`src/rtl/stat_update_scheduler_pkg.sv`:
```
// ============================================================================
// stat_update_scheduler_pkg : stat indices, state encoding, decay target map
// Revision 1.0
// ============================================================================
`default_nettype none

package stat_update_scheduler_pkg;

   localparam logic [2:0] STAT_HUNGER    = 3'd0;
   localparam logic [2:0] STAT_HAPPINESS = 3'd1;
   localparam logic [2:0] STAT_HEALTH    = 3'd2;
   localparam logic [2:0] STAT_HYGIENE   = 3'd3;
   localparam logic [2:0] STAT_ENERGY    = 3'd4;
   localparam logic [2:0] STAT_SOCIAL    = 3'd5;
   localparam int         NUM_STATS      = 6;

   typedef enum logic [1:0] {
      S_IDLE  = 2'd0,
      S_ISSUE = 2'd1,
      S_COOL  = 2'd2
   } state_t;

   // Folds a 3-bit random value onto the six stats (6 -> 0, 7 -> 1).
   function automatic logic [2:0] decay_stat(input logic [3:0] rnd);
      return (rnd[2:0] < 3'd6) ? rnd[2:0] : rnd[2:0] - 3'd6;
   endfunction

endpackage

`default_nettype wire

```
`src/rtl/stat_update_scheduler_if.sv`:
```
// ============================================================================
// stat_update_scheduler_if : valid/ready update-op channel to the stats block
// Revision 1.0
// ============================================================================
`default_nettype none

interface stat_update_scheduler_if;
   logic       op_valid;
   logic       op_ready;
   logic [2:0] op_stat;
   logic       op_inc;
   logic [3:0] op_amt;

   modport master (output op_valid, output op_stat, output op_inc, output op_amt,
                   input  op_ready);
   modport slave  (input  op_valid, input  op_stat, input  op_inc, input  op_amt,
                   output op_ready);
endinterface

`default_nettype wire

```
`src/rtl/stat_update_scheduler_rr_arbiter6.sv`:
```
// ============================================================================
// rr_arbiter6 : combinational 6-way round-robin pick starting at ptr
// Revision 1.0
// ============================================================================
`default_nettype none

module rr_arbiter6
   import stat_update_scheduler_pkg::*;
(
   input  logic [5:0] req,
   input  logic [2:0] ptr,
   output logic [5:0] gnt,
   output logic [2:0] idx
);

   logic [3:0] cand;
   logic       found;

   always_comb begin
      gnt   = '0;
      idx   = '0;
      found = 1'b0;
      cand  = '0;
      for (int k = 0; k < NUM_STATS; k++) begin
         cand = {1'b0, ptr} + 4'(k);
         if (cand >= 4'(NUM_STATS)) begin
            cand = cand - 4'(NUM_STATS);
         end
         if (!found && req[cand[2:0]]) begin
            found            = 1'b1;
            gnt[cand[2:0]]   = 1'b1;
            idx              = cand[2:0];
         end
      end
   end

endmodule

`default_nettype wire

```
`src/rtl/stat_update_scheduler.sv`:
```
// ============================================================================
// stat_update_scheduler : serialises button and decay updates to the stats block
// Revision 1.0
// ============================================================================
`default_nettype none

module stat_update_scheduler
   import stat_update_scheduler_pkg::*;
#(
   parameter logic [23:0] MAX_COUNT = 24'd10_000_000,
   parameter logic [7:0]  COOLDOWN  = 8'd16,
   parameter logic [3:0]  ACT_AMT   = 4'd3
)(
   input  logic                           clk,
   input  logic                           reset,
   input  logic [5:0]                     act_req,
   input  logic [3:0]                     random,
   stat_update_scheduler_if.master        op,
   output logic [6:0]                     grant,
   output logic                           busy,
   output logic                           tick
);

   logic [5:0]  act_q;
   logic [5:0]  act_pend;
   logic [5:0]  act_rise;
   logic [5:0]  act_clr;
   logic [23:0] dec_cnt;
   logic        dec_pend;
   logic        dec_wrap;
   logic        dec_clr;
   logic        handshake;

   state_t      state;
   logic [7:0]  cool_cnt;
   logic [2:0]  rr_ptr;
   logic        valid_r;
   logic [2:0]  stat_r;
   logic        inc_r;
   logic [3:0]  amt_r;

   logic [5:0]  arb_gnt;
   logic [2:0]  arb_idx;

   assign act_rise  = act_req & ~act_q;
   assign handshake = valid_r & op.op_ready;
   assign act_clr   = handshake ? grant[5:0] : 6'd0;
   assign dec_clr   = handshake & grant[6];
   assign dec_wrap  = (dec_cnt == MAX_COUNT - 24'd1);

   assign op.op_valid = valid_r;
   assign op.op_stat  = stat_r;
   assign op.op_inc   = inc_r;
   assign op.op_amt   = amt_r;

   rr_arbiter6 u_arb (
      .req (act_pend),
      .ptr (rr_ptr),
      .gnt (arb_gnt),
      .idx (arb_idx)
   );

   // A new edge on the clearing cycle re-arms the flag (set wins).
   always_ff @(posedge clk) begin
      if (reset) begin
         act_q    <= '0;
         act_pend <= '0;
      end else begin
         act_q    <= act_req;
         act_pend <= (act_pend & ~act_clr) | act_rise;
      end
   end

   always_ff @(posedge clk) begin
      if (reset) begin
         dec_cnt  <= '0;
         tick     <= 1'b0;
         dec_pend <= 1'b0;
      end else begin
         dec_cnt  <= dec_wrap ? 24'd0 : dec_cnt + 24'd1;
         tick     <= dec_wrap;
         dec_pend <= (dec_pend & ~dec_clr) | dec_wrap;
      end
   end

   always_ff @(posedge clk) begin
      if (reset) begin
         state    <= S_IDLE;
         cool_cnt <= '0;
         rr_ptr   <= '0;
         valid_r  <= 1'b0;
         stat_r   <= '0;
         inc_r    <= 1'b0;
         amt_r    <= '0;
         grant    <= '0;
         busy     <= 1'b0;
      end else begin
         case (state)
            S_IDLE: begin
               if (dec_pend) begin
                  state   <= S_ISSUE;
                  busy    <= 1'b1;
                  valid_r <= 1'b1;
                  grant   <= 7'b100_0000;
                  stat_r  <= decay_stat(random);
                  inc_r   <= 1'b0;
                  amt_r   <= 4'd1;
               end else if (|act_pend) begin
                  state   <= S_ISSUE;
                  busy    <= 1'b1;
                  valid_r <= 1'b1;
                  grant   <= {1'b0, arb_gnt};
                  stat_r  <= arb_idx;
                  inc_r   <= 1'b1;
                  amt_r   <= ACT_AMT;
               end
            end
            S_ISSUE: begin
               if (op.op_ready) begin
                  if (!grant[6]) begin
                     rr_ptr <= (stat_r == STAT_SOCIAL) ? STAT_HUNGER : stat_r + 3'd1;
                  end
                  state    <= S_COOL;
                  cool_cnt <= COOLDOWN - 8'd1;
                  valid_r  <= 1'b0;
                  grant    <= '0;
                  stat_r   <= '0;
                  inc_r    <= 1'b0;
                  amt_r    <= '0;
               end
            end
            S_COOL: begin
               if (cool_cnt == 8'd0) begin
                  state <= S_IDLE;
                  busy  <= 1'b0;
               end else begin
                  cool_cnt <= cool_cnt - 8'd1;
               end
            end
            default: begin
               state   <= S_IDLE;
               busy    <= 1'b0;
               valid_r <= 1'b0;
               grant   <= '0;
            end
         endcase
      end
   end

endmodule

`default_nettype wire

```
`src/flat_wrapper.sv`:
```
// flat-port wrapper written by rule: the top's interface ports become plain ports
module stat_update_scheduler_flat import stat_update_scheduler_pkg::*;
#(
   parameter logic [23:0] MAX_COUNT = 24'd10_000_000,
   parameter logic [7:0]  COOLDOWN  = 8'd16,
   parameter logic [3:0]  ACT_AMT   = 4'd3
)
  (clk, reset, act_req, random, grant, busy, tick, op_op_valid, op_op_stat, op_op_inc, op_op_amt, op_op_ready);
  stat_update_scheduler_if op_i ();
  input  logic clk;
  input  logic reset;
  input  logic [5:0] act_req;
  input  logic [3:0] random;
  output logic [6:0] grant;
  output logic busy;
  output logic tick;
  output wire logic [$bits(op_i.op_valid)-1:0] op_op_valid;
  output wire logic [$bits(op_i.op_stat)-1:0] op_op_stat;
  output wire logic [$bits(op_i.op_inc)-1:0] op_op_inc;
  output wire logic [$bits(op_i.op_amt)-1:0] op_op_amt;
  input wire logic [$bits(op_i.op_ready)-1:0] op_op_ready;
  assign op_op_valid = op_i.op_valid;
  assign op_op_stat = op_i.op_stat;
  assign op_op_inc = op_i.op_inc;
  assign op_op_amt = op_i.op_amt;
  assign op_i.op_ready = op_op_ready;
  stat_update_scheduler #(.MAX_COUNT(MAX_COUNT), .COOLDOWN(COOLDOWN), .ACT_AMT(ACT_AMT)) u_core (.clk(clk), .reset(reset), .act_req(act_req), .random(random), .op(op_i), .grant(grant), .busy(busy), .tick(tick));
endmodule
```
`config.mk`:
```
export PLATFORM = asap7
export DESIGN_NAME = stat_update_scheduler_flat
export DESIGN_NICKNAME = d
export VERILOG_FILES = /design/src/rtl/stat_update_scheduler_pkg.sv /design/src/rtl/stat_update_scheduler_if.sv /design/src/rtl/stat_update_scheduler_rr_arbiter6.sv /design/src/rtl/stat_update_scheduler.sv /design/src/flat_wrapper.sv
export SDC_FILE = /design/constraint.sdc
export NUM_CORES = 1
export LEC_CHECK = 0
export BUFFER_PORTS_ARGS = -buffer_cell BUFx2_ASAP7_75t_R
export CAP_MARGIN = 20
export CORE_MARGIN = 2
export CORE_UTILIZATION = 25
export CORNER = TC
export DETAILED_ROUTE_END_ITERATION = 10
export HOLD_SLACK_MARGIN = 12.0
export SKIP_CTS_REPAIR_TIMING = 1
export SYNTH_ARGS = -nofsm -noshare
export SYNTH_HDL_FRONTEND = slang
export SYNTH_SLANG_ARGS = --single-unit
```
`constraint.sdc`:
```
# times in ps, capacitances in fF
create_clock -name clk -period 510 [get_ports clk]
set_input_delay 102 -clock clk [delete_from_list [all_inputs] [get_ports clk]]
set_output_delay 102 -clock clk [all_outputs]
set_load 3 [all_outputs]
```
### Word-level counts from Yosys, hierarchy flattened

Cells that the tools add are included.
Widths: inputs -> output; s select.

* add/sub/neg operators: 15
* magnitude comparators: 19
* equal/unequal tests: 8
* mux-type cells: 78
* bitwise logic cells: 18
* reductions and logical operators: 28

Operator list (count)
* $mux 3: 17
* $mux 6: 7
* $or 6x6->6: 6
* $add 24x1->24 const B: 1
* $eq 24x24->1 const B: 1
* $lt 3x4->1 const B: 6
* $mux 1: 22
* $mux 7: 3
* $pmux 7 s3: 1
* $sub 3x3->3 const B: 7
* $ge 4x3->1 const B: 5
* $bmux 1 s3: 6
* $demux 1 s3: 6
* $ge 3x1->1 const B: 6
* $reduce_and 3->1: 6
* $mux 8: 2
* $pmux 8 s2: 1
* $and 6x6->6: 2
* $mux 4: 3
* $not 6->6: 2
* $logic_and 1x1->1: 11
* $add 3x2->4 const B: 2
* $add 3x3->4 const B: 2
* $logic_not 8->1: 1
* 25 further kinds: 40

* register bits: 68
* bits of input ports: 13
* output and inout port bits: 18
* logic and storage cells: 180

### Depth between registers and ports, before layout

Gate-level depths: netlist of the first run.

* word-level depth: 23
* depth in mapped cells: 11
* gate-level depth less buffers: 8

### Cells and area by module

A second synthesis of the first run with hierarchy kept.

* cell total of the unflattened synthesis: 451
* area total of the unflattened synthesis: 55.812 µm²

Modules (own cells, without submodules)
* stat_update_scheduler: instances 1, cells an instance 323, area each 42.005 µm², sequential area each 18.954 µm²
* rr_arbiter6: instances 1, cells an instance 128, area each 13.807 µm², sequential area each 0.000 µm²

### Least setup slack after synthesis of the first run

OpenSTA, ideal clock, no wires.

* kind: register to register
* from: register u_core.dec_cnt[0]
* to: register u_core.dec_cnt[23]
* setup time: 17.4 ps
* arrival time: 408.8 ps
* required time: 492.6 ps
* path slack: 83.8 ps
* cell stages (with the launch flop): 9
* path buffers: 0
* clock period less this slack: 426.2 ps
* path through: DFFHQNx1 > OR5x1 > OR5x1 > OR5x1 > OR4x1 > OR3x1 > OR3x1 > XNOR2x1 > AND2x2

* word-level cells in the longest chain between the ends: 2
* elaborated cells on any way between the ends: 3
* classes of those cells: 1 x add/sub; 1 x eq/ne; 1 x reduce/logical

RTL lines
* start, declared: RTL line stat_update_scheduler.sv:28 `logic [23:0] dec_cnt;`
* start signal, assigned: RTL line stat_update_scheduler.sv:80 `dec_cnt <= dec_wrap ? 24'd0 : dec_cnt + 24'd1;`
* branches (longest 2 deep; another with $add 24x1->24)

Several ways; the timed one is not identified.
A chain may end at the register's enable or synchronous reset.

### Worst setup path after layout of the first run

* from: register u_core.rr_ptr[0]
* to: register u_core.stat_r[2] (netlist: u_core.op.op_stat[2])

* word-level cells in the longest chain between the ends: 23
* elaborated cells on any way between the ends: 59
* classes of those cells: 11 x add/sub; 6 x order compare; 32 x mux; 10 x reduce/logical

RTL lines
* start, declared: RTL line stat_update_scheduler.sv:36 `logic [2:0] rr_ptr;`
* start signal, assigned: RTL line stat_update_scheduler.sv:121 `rr_ptr <= (stat_r == STAT_SOCIAL) ? STAT_HUNGER : stat_r + 3'd1;`
* branches (longest 19 deep; another with $add 3x1->4)
* $mux 3 (*): RTL line stat_update_scheduler_rr_arbiter6.sv:29 `if (!found && req[cand[2:0]]) begin`
* $mux 3 (*): RTL line stat_update_scheduler.sv:108 `end else if (|act_pend) begin`
* $mux 3 (*): RTL line stat_update_scheduler.sv:100 `if (dec_pend) begin`
* $pmux 3 s2 (*): RTL line stat_update_scheduler.sv:98 `case (state)`
* end signal, assigned: RTL line stat_update_scheduler.sv:105 `stat_r <= decay_stat(random);`
* end signal, assigned: RTL line stat_update_scheduler.sv:113 `stat_r <= arb_idx;`
* end, declared: RTL line stat_update_scheduler.sv:38 `logic [2:0] stat_r;`

Mark *: on every way between the ends. The select of a mux whose other input is x is not followed.

==> results.md, run 1 <==
- Grt total ovfl: 0
- Share of cells above drive strength 1: 26.69%
- M4 Wirelength: 89 microns
- Hold Vio Cnt, Final: 0
- VDD IR max: around 0.0023 V
- Routed len/inst: 2.064 microns
- Final setup viols: 0
- Startpoint Class: register
- F_max: ~2200 MHz
- Post-layout nets: around 500
- Latest clock arrival within the worst-skew pair: 63 ps
- FF-to-FF path depth: 8
- Pwr dens: 6913 nW/um^2
- Slew margin rel.: between 40% and 50%
- Die Span Y: 19.13 microns
- Cell taking the most area after synthesis: DFFHQNx1
- FF-to-FF Start: u_core.rr_ptr[0]
- Final core utilization: 28.41%
- Min-Delay Path Class: in -> reg
- Area share of the largest cell type after synthesis: 33.10%
- Core Area: 223.7 sq um
- Worst Setup Path Type: reg -> reg
- M3 wire length: 619 microns
- DRC viols: 0
- Top FF cell, synth: DFFHQNx1
- Crit. End Element: register
- WL final: 1263 microns
- H-tree levels: 3
- Post-synthesis sequential area ratio: 33.10%
- Site Rows: 55
- Vias in the first global route: 3,925
- Most common cell in the netlist: DFFHQNx1
- Syn Inst Count: 476
- Number of warnings issued by yosys: 1
- Dpl hpwl: ~950 microns
- Iteration-0 DRC count of the detailed router: 84
- Clock transition at the registers of the reported paths: 24 ps
- Syn Area/Cell: 0.1203 sq um
- Initial core utilization: 25.59%
- Total CTS buffers: 9
- DRT antenna net count: 0
- Worst Setup SP: u_core.rr_ptr[0]
- Synth cell types: 35
- Highest fanout seen on the critical path: 11
- Flops & latches, synth: 65
- Vias: around 4,300
- Max Cap Viol: 0
- Final setup TNS: 0 ps
- Max-slew violations: 0
- Vias per inst: about 7.1
- CTS tree: built
- Drt first pass iters: 4
- First-pass GRT wire length: a little under 2000 microns
- Final Cycle Share: 89.02%
- CP required: roughly 570 ps
- Crit path capture: u_core.op.op_stat[2]
- Worst Path Arrival: 514 ps
- Width of the die: 19.13 microns
- Reg-to-reg endpoint: u_core.op.op_stat[2]
- Clock Sinks: between 60 and 70
- Clock tree root driver cell: BUFx4
- PortBufs: 27
- Largest net degree at the start of global routing: 29
- Placer Congestion: 0.5794
- Overall die area: 366.1 sq um
- Layout area overhead: 11.03%
- Clock Tree Buf Depth: 2
- Tightest Pin Transition: 161.1 ps
- IO Count: 31
- Area contributors post-synth: DFFHQNx1, NAND2x1, AND3x1
- Total GRT Usage: 4.120%
- Register-to-register setup slack: 56 ps
- Top cells by count, synth: DFFHQNx1, NAND2x1, AND3x1
- M2 wire length: 536 microns
- Status: completed
- Post-layout min period: 454.0 ps
- Async set-reset flop share out of synthesis: 0%
- # diodes: 0
- P_leak: between 50 and 60 nW
- Final setup skew: approximately 4.8 ps
- Post-synth design cell area: 57.26 sq um
- RSZ-0062 raised after global routing: no
placed cells by master (no fill, tap or decap), types with 6 or more instances in the layout:
cell,count
BUFx3,10
OA21x2,9
OR2x2,15
OAI21x1,12
AND2x2,26
BUFx2,28
BUFx4,9
AOI21x1,18
AO221x1,6
INVx1,43
AND3x1,45
NOR2x1,18
OR3x1,29
OA211x2,19
NAND2x1,46
DFFHQNx1,65
AND4x1,15
OR4x1,8
AO21x1,34
critical path, stage by stage, from the launching register on:
cell and delay [ps]:
DFFHQNx1 91, NAND2x1 53, NOR2x1 35, AO32x1 49, AO21x1 49, AND4x1 48
OA211x2 53, OR4x1 37, OA211x2 31
cell families (layout without fill, tap and decap cells):
| family | count (synthesis) | count (layout) | share of synthesized area (%) |
|---|---|---|---|
| compound gates | 122 | 122 | 24.96 |
| xor+xnor | 6 | 6 | 1.706 |
| buf+inv | 72 | 97 | 6.977 |
| flops | 65 | 65 | 33.10 |
| fa+ha+maj | 1 | 1 | 0.2292 |
| simple gates | 209 | 209 | 32.95 |
| other cells | 1 | 2 | 0.07639 |
final cells by class:
class / count / area (sq um)
inverter: 43 / 1.881
sequential: 65 / 18.95
fill: 972 / 160.2
timing repair buffer: 38 / 2.989
tap: 110 / 3.208
tie: 2 / 0.08748
clock buffer: 15 / 2.070
multi-input combinational: 338 / 34.26
clock inverter: 1 / 0.1166
power breakdown:
| group | leakage, nW | total (mW) | switching (mW) | internal, mW |
|---|---|---|---|---|
| Clock | 2.90 | 0.135 | 0.0570 | 0.0778 |
| Combinational | 37.8 | 0.129 | 0.0713 | 0.0578 |
| Sequential | 14.5 | 0.176 | 0.0128 | 0.163 |
| Total | 55.2 | 0.439 | 0.141 | 0.298 |
per-stage QoR:
step                hold slack [ps]  setup slack [ps]  instances  power, mW  cell area [sq um]
finish                        56.71             56.01        612     0.4394              63.57
global route                  51.81             41.93        612     0.4520              63.57
CTS                           55.98             60.64        612     0.4403              63.57
detailed placement            57.34             60.86        596     0.3099              61.38
global placement              55.67             64.23        596     0.3091              61.38
floorplan                     53.69             83.81        477     0.2896              57.30
flip-flops by register name (all words and copies together), names as in the netlist:
| name | cells |
|---|---|
| u_core.rr_ptr | 3 |
| u_core.dec_pend | 1 |
| u_core.op.op_stat | 3 |
| u_core.dec_cnt | 24 |
| u_core.cool_cnt | 8 |
| u_core.state | 2 |
| u_core.op.op_amt | 2 |
| u_core.busy | 1 |
| u_core.grant | 7 |
| u_core.tick | 1 |
| u_core.act_q | 6 |
| u_core.act_pend | 6 |
| u_core.op.op_valid | 1 |
metal layers:
metal	vias to the layer above	part of all wire, %	track usage [%]
M4	29	7.0	1.720
M7	-	0	0
M3	184	49	8.126
M2	2410	42	9.512
M1	1726	-	-
M5	0	1.3	0.6330
M6	0	0	0
worst min-delay path by stage:
stage	start	end	slack, ps	cells after the start
floorplan	u_core.op.op_stat[1]	u_core.op.op_stat[1]	54	1
global placement	u_core.op.op_stat[1]	u_core.op.op_stat[1]	56	1
detailed placement	u_core.op.op_stat[1]	u_core.op.op_stat[1]	57	1
CTS	act_req[5]	u_core.act_q[5]	56	2
global route	act_req[5]	u_core.act_q[5]	52	2
finish	act_req[5]	u_core.act_q[5]	57	2
(Power assumes the default switching activity.)
==> inputs of run 2 (changes only) <==
CORE_UTILIZATION = 30   (was 25)
==> run 2 against run 1 <==
Compared with the run above: final area decreased by 1.9%; fmax decreased by 6.7%; worst setup slack lost 32 ps; clock power down 24%.
==> results.md, run 2 (synthesis gave the netlist of run 1 again) <==
- Status: completed
- Initial core utilization: 30.92% (+5.3 points)
- FF-to-FF path depth: 8 (unchanged)
- Worst min-delay path startpoint: u_core.op.op_stat[1]
- Largest Register: u_core.dec_cnt
- Site Rows: 50 (-9.1%)
- DRC viols: 0 (unchanged)
- Final setup viols: 0 (unchanged)
- Final setup TNS: 0 ps (unchanged)
- Grt total ovfl: 0 (unchanged)
- CP required: 570 ps (about the same)
- Min-Delay Path Class: reg -> reg
- Reg-to-reg endpoint: u_core.op.op_stat[2]
- Leading cell type in the layout, fill and taps excluded: DFFHQNx1
- H-tree levels: 3 (unchanged)
- P_leak: 53.63 nW (-2.8%)
- Register-to-register setup slack: 24 ps (-32 ps)
- Final setup skew: 4.774 ps (-0.02535 ps)
- Share of cells above drive strength 1: 26.10% (-0.59 points)
- Vias in the first global route: 3,922 (-0.076%)
- RSZ-0062 raised after global routing: no
- IO Count: 31 (unchanged)
- Worst Setup Path Type: reg -> reg
- WL final: 1238 microns (-2.0%)
- Total CTS buffers: 9 (unchanged)
- CTS tree: built
- Core Area: 185.2 sq um (-17%)
- Crit path cell chain: INVx1 > AOI21x1 > AOI221x1 > AND4x1 > AND4x1 > OA211x2 > OR4x1 > OA211x2
- Tightest Pin Transition: 163.0 ps (+1.873 ps)
- Width of the die: 17.81 microns (-6.9%)
- Vias: 4,327 (-0.51%)
- Pwr dens: 6488 nW/um^2 (-6.1%)
- FF-to-FF Start: u_core.rr_ptr[0]
- Hold Vio Cnt, Final: 0 (unchanged)
- Latest clock arrival within the worst-skew pair: 63 ps (about the same)
- Highest fanout seen on the critical path: 14 (+3)
- Clock transition at the registers of the reported paths: 22 ps (-2 ps)
- Vias per inst: 7.236 (+1.8%)
- Post-layout min period: 486.5 ps (+32.49 ps)
- M2 wire length: 508 microns (-5.2%)
- # diodes: 0 (unchanged)
- Largest regs: u_core.dec_cnt: 24 flops, u_core.cool_cnt: 8 flops, u_core.grant: 7 flops
- Worst hold endpoint: u_core.op.op_stat[1]
- Drt first pass iters: 4 (unchanged)
- Total chip power: 0.4046 mW (-7.9%)
- Routed len/inst: 2.070 microns (+0.32%)
- Largest net degree at the start of global routing: 29 (unchanged)
- Largest register FFs: 24 (unchanged)
- VDD IR max: 0.001358 V (-40%)
- Post-layout nets: 508 (-0.39%)
- Hold_ws: 56.35 ps (-0.3592 ps)
- M4 Wirelength: 123 microns (+38%)
- DRT antenna net count: 0 (unchanged)
- Die Span Y: 17.81 microns (-6.9%)
- Max-slew violations: 0 (unchanged)
- Dpl hpwl: 934 microns (-1.7%)
- F_max: 2056 MHz (-6.7%)
- Placer Congestion: 0.5474 (-5.5%)
- Critical Path Slowest Stage Cell: DFFHQNx1
- Layout area overhead: 8.912%
- Dpl ws: 29.74 ps (-31.11 ps)
- Crit. End Element: register
- Slew margin rel.: 49.08% (-0.59 points)
- Startpoint Class: register
- Overall die area: 317.3 sq um (-13%)
- CP max stage delay: 96 ps (+5 ps)
- First-pass GRT wire length: 1993 microns (+0.35%)
- Hold Crit Depth: 1 (-1)
- Clock Tree Buf Depth: 2 (unchanged)
- Clock Sinks: 65 (unchanged)
- Clock tree root driver cell: BUFx4
- Iteration-0 DRC count of the detailed router: 132 (+57%)
- Commonest non-fill, non-tap cells in the layout: DFFHQNx1, NAND2x1, AND3x1
- PortBufs: 27 (unchanged)
- Total GRT Usage: 4.742% (+0.62 points)
- Final Cycle Share: 95.39% (+6.4 points)
- M3 wire length: 587 microns (-5.2%)
- Max Cap Viol: 0 (unchanged)
- Worst Path Arrival: 547 ps (+33 ps)
- Fill count: 877 (-9.8%)
- Final worst slack: 23.52 ps (-32.49 ps)
## run 2: changes by cell type in the layout (fill, tap and decap cells not counted)
cell / before / now
BUFx3: 10 / 9
BUFx2: 28 / 27
INVx6: 1 / 0
BUFx10: 2 / 1
INVx3: 0 / 2
BUFx6f: 1 / 0
BUFx24: 1 / 0
## run 2: final cells by class
cell class,count,area [sq um],share of cell area [%]
Tie cell,2,0.08748,0.1403
Clock buffer,12,1.356,2.174
Sequential cell,65,18.95,30.40
Multi-Input combinational cell,338,34.26,54.95
Clock inverter,2,0.1458,0.2338
Tap cell,100,2.916,4.676
Inverter,43,1.881,3.016
Timing Repair Buffer,36,2.756,4.419
## run 2: metrics by stage
stage / utilization [%] / cells / instance area (sq um)
final: 33.68 / 598 / 62.36
after global routing: 33.68 / 598 / 62.36
after CTS: 33.68 / 598 / 62.36
after detailed placement: 32.87 / 584 / 60.86
after global placement: 32.87 / 584 / 60.86
after floorplan: - / 477 / 57.30
## run 2: power by group
group / internal [mW] / switching [mW]
clock: 0.0485 / 0.0533
combinational: 0.0567 / 0.0716
sequential: 0.163 / 0.0115
## run 2: how the worst max path moves through the flow
stage                 startpoint                    to  slack [ps]  cells past startpoint
5_1_grt         u_core.rr_ptr[0]  u_core.op.op_stat[2]           4                      8
3_5_place_dp    u_core.rr_ptr[0]  u_core.op.op_stat[2]          30                      8
4_1_cts         u_core.rr_ptr[0]  u_core.op.op_stat[2]          29                      8
3_3_place_gp    u_core.rr_ptr[0]  u_core.op.op_stat[2]          34                      8
2_1_floorplan  u_core.dec_cnt[0]    u_core.dec_cnt[23]          84                      8
6_report        u_core.rr_ptr[0]  u_core.op.op_stat[2]          24                      8
## run 2: routing by layer
metal | global-route usage (%) | share of wire, % | vias to the layer above
M1 | - | - | 1720
M2 | 11.08 | 41 | 2321
M3 | 8.913 | 47 | 250
M4 | 2.219 | 9.9 | 36
M5 | 0.8783 | 1.5 | 0
M6 | 0 | 0 | 0
M7 | 0 | 0 | -
## run 2: worst max-delay path, delay by kind of cell (launching register included)
| kind | cells | cell delay [ps] |
|---|---|---|
| AO/OA/AOI/OAI | 4 | 199 |
| AND/OR/NAND/NOR | 3 | 110 |
| flip-flops | 1 | 96 |
| buffers and inverters | 1 | 72 |
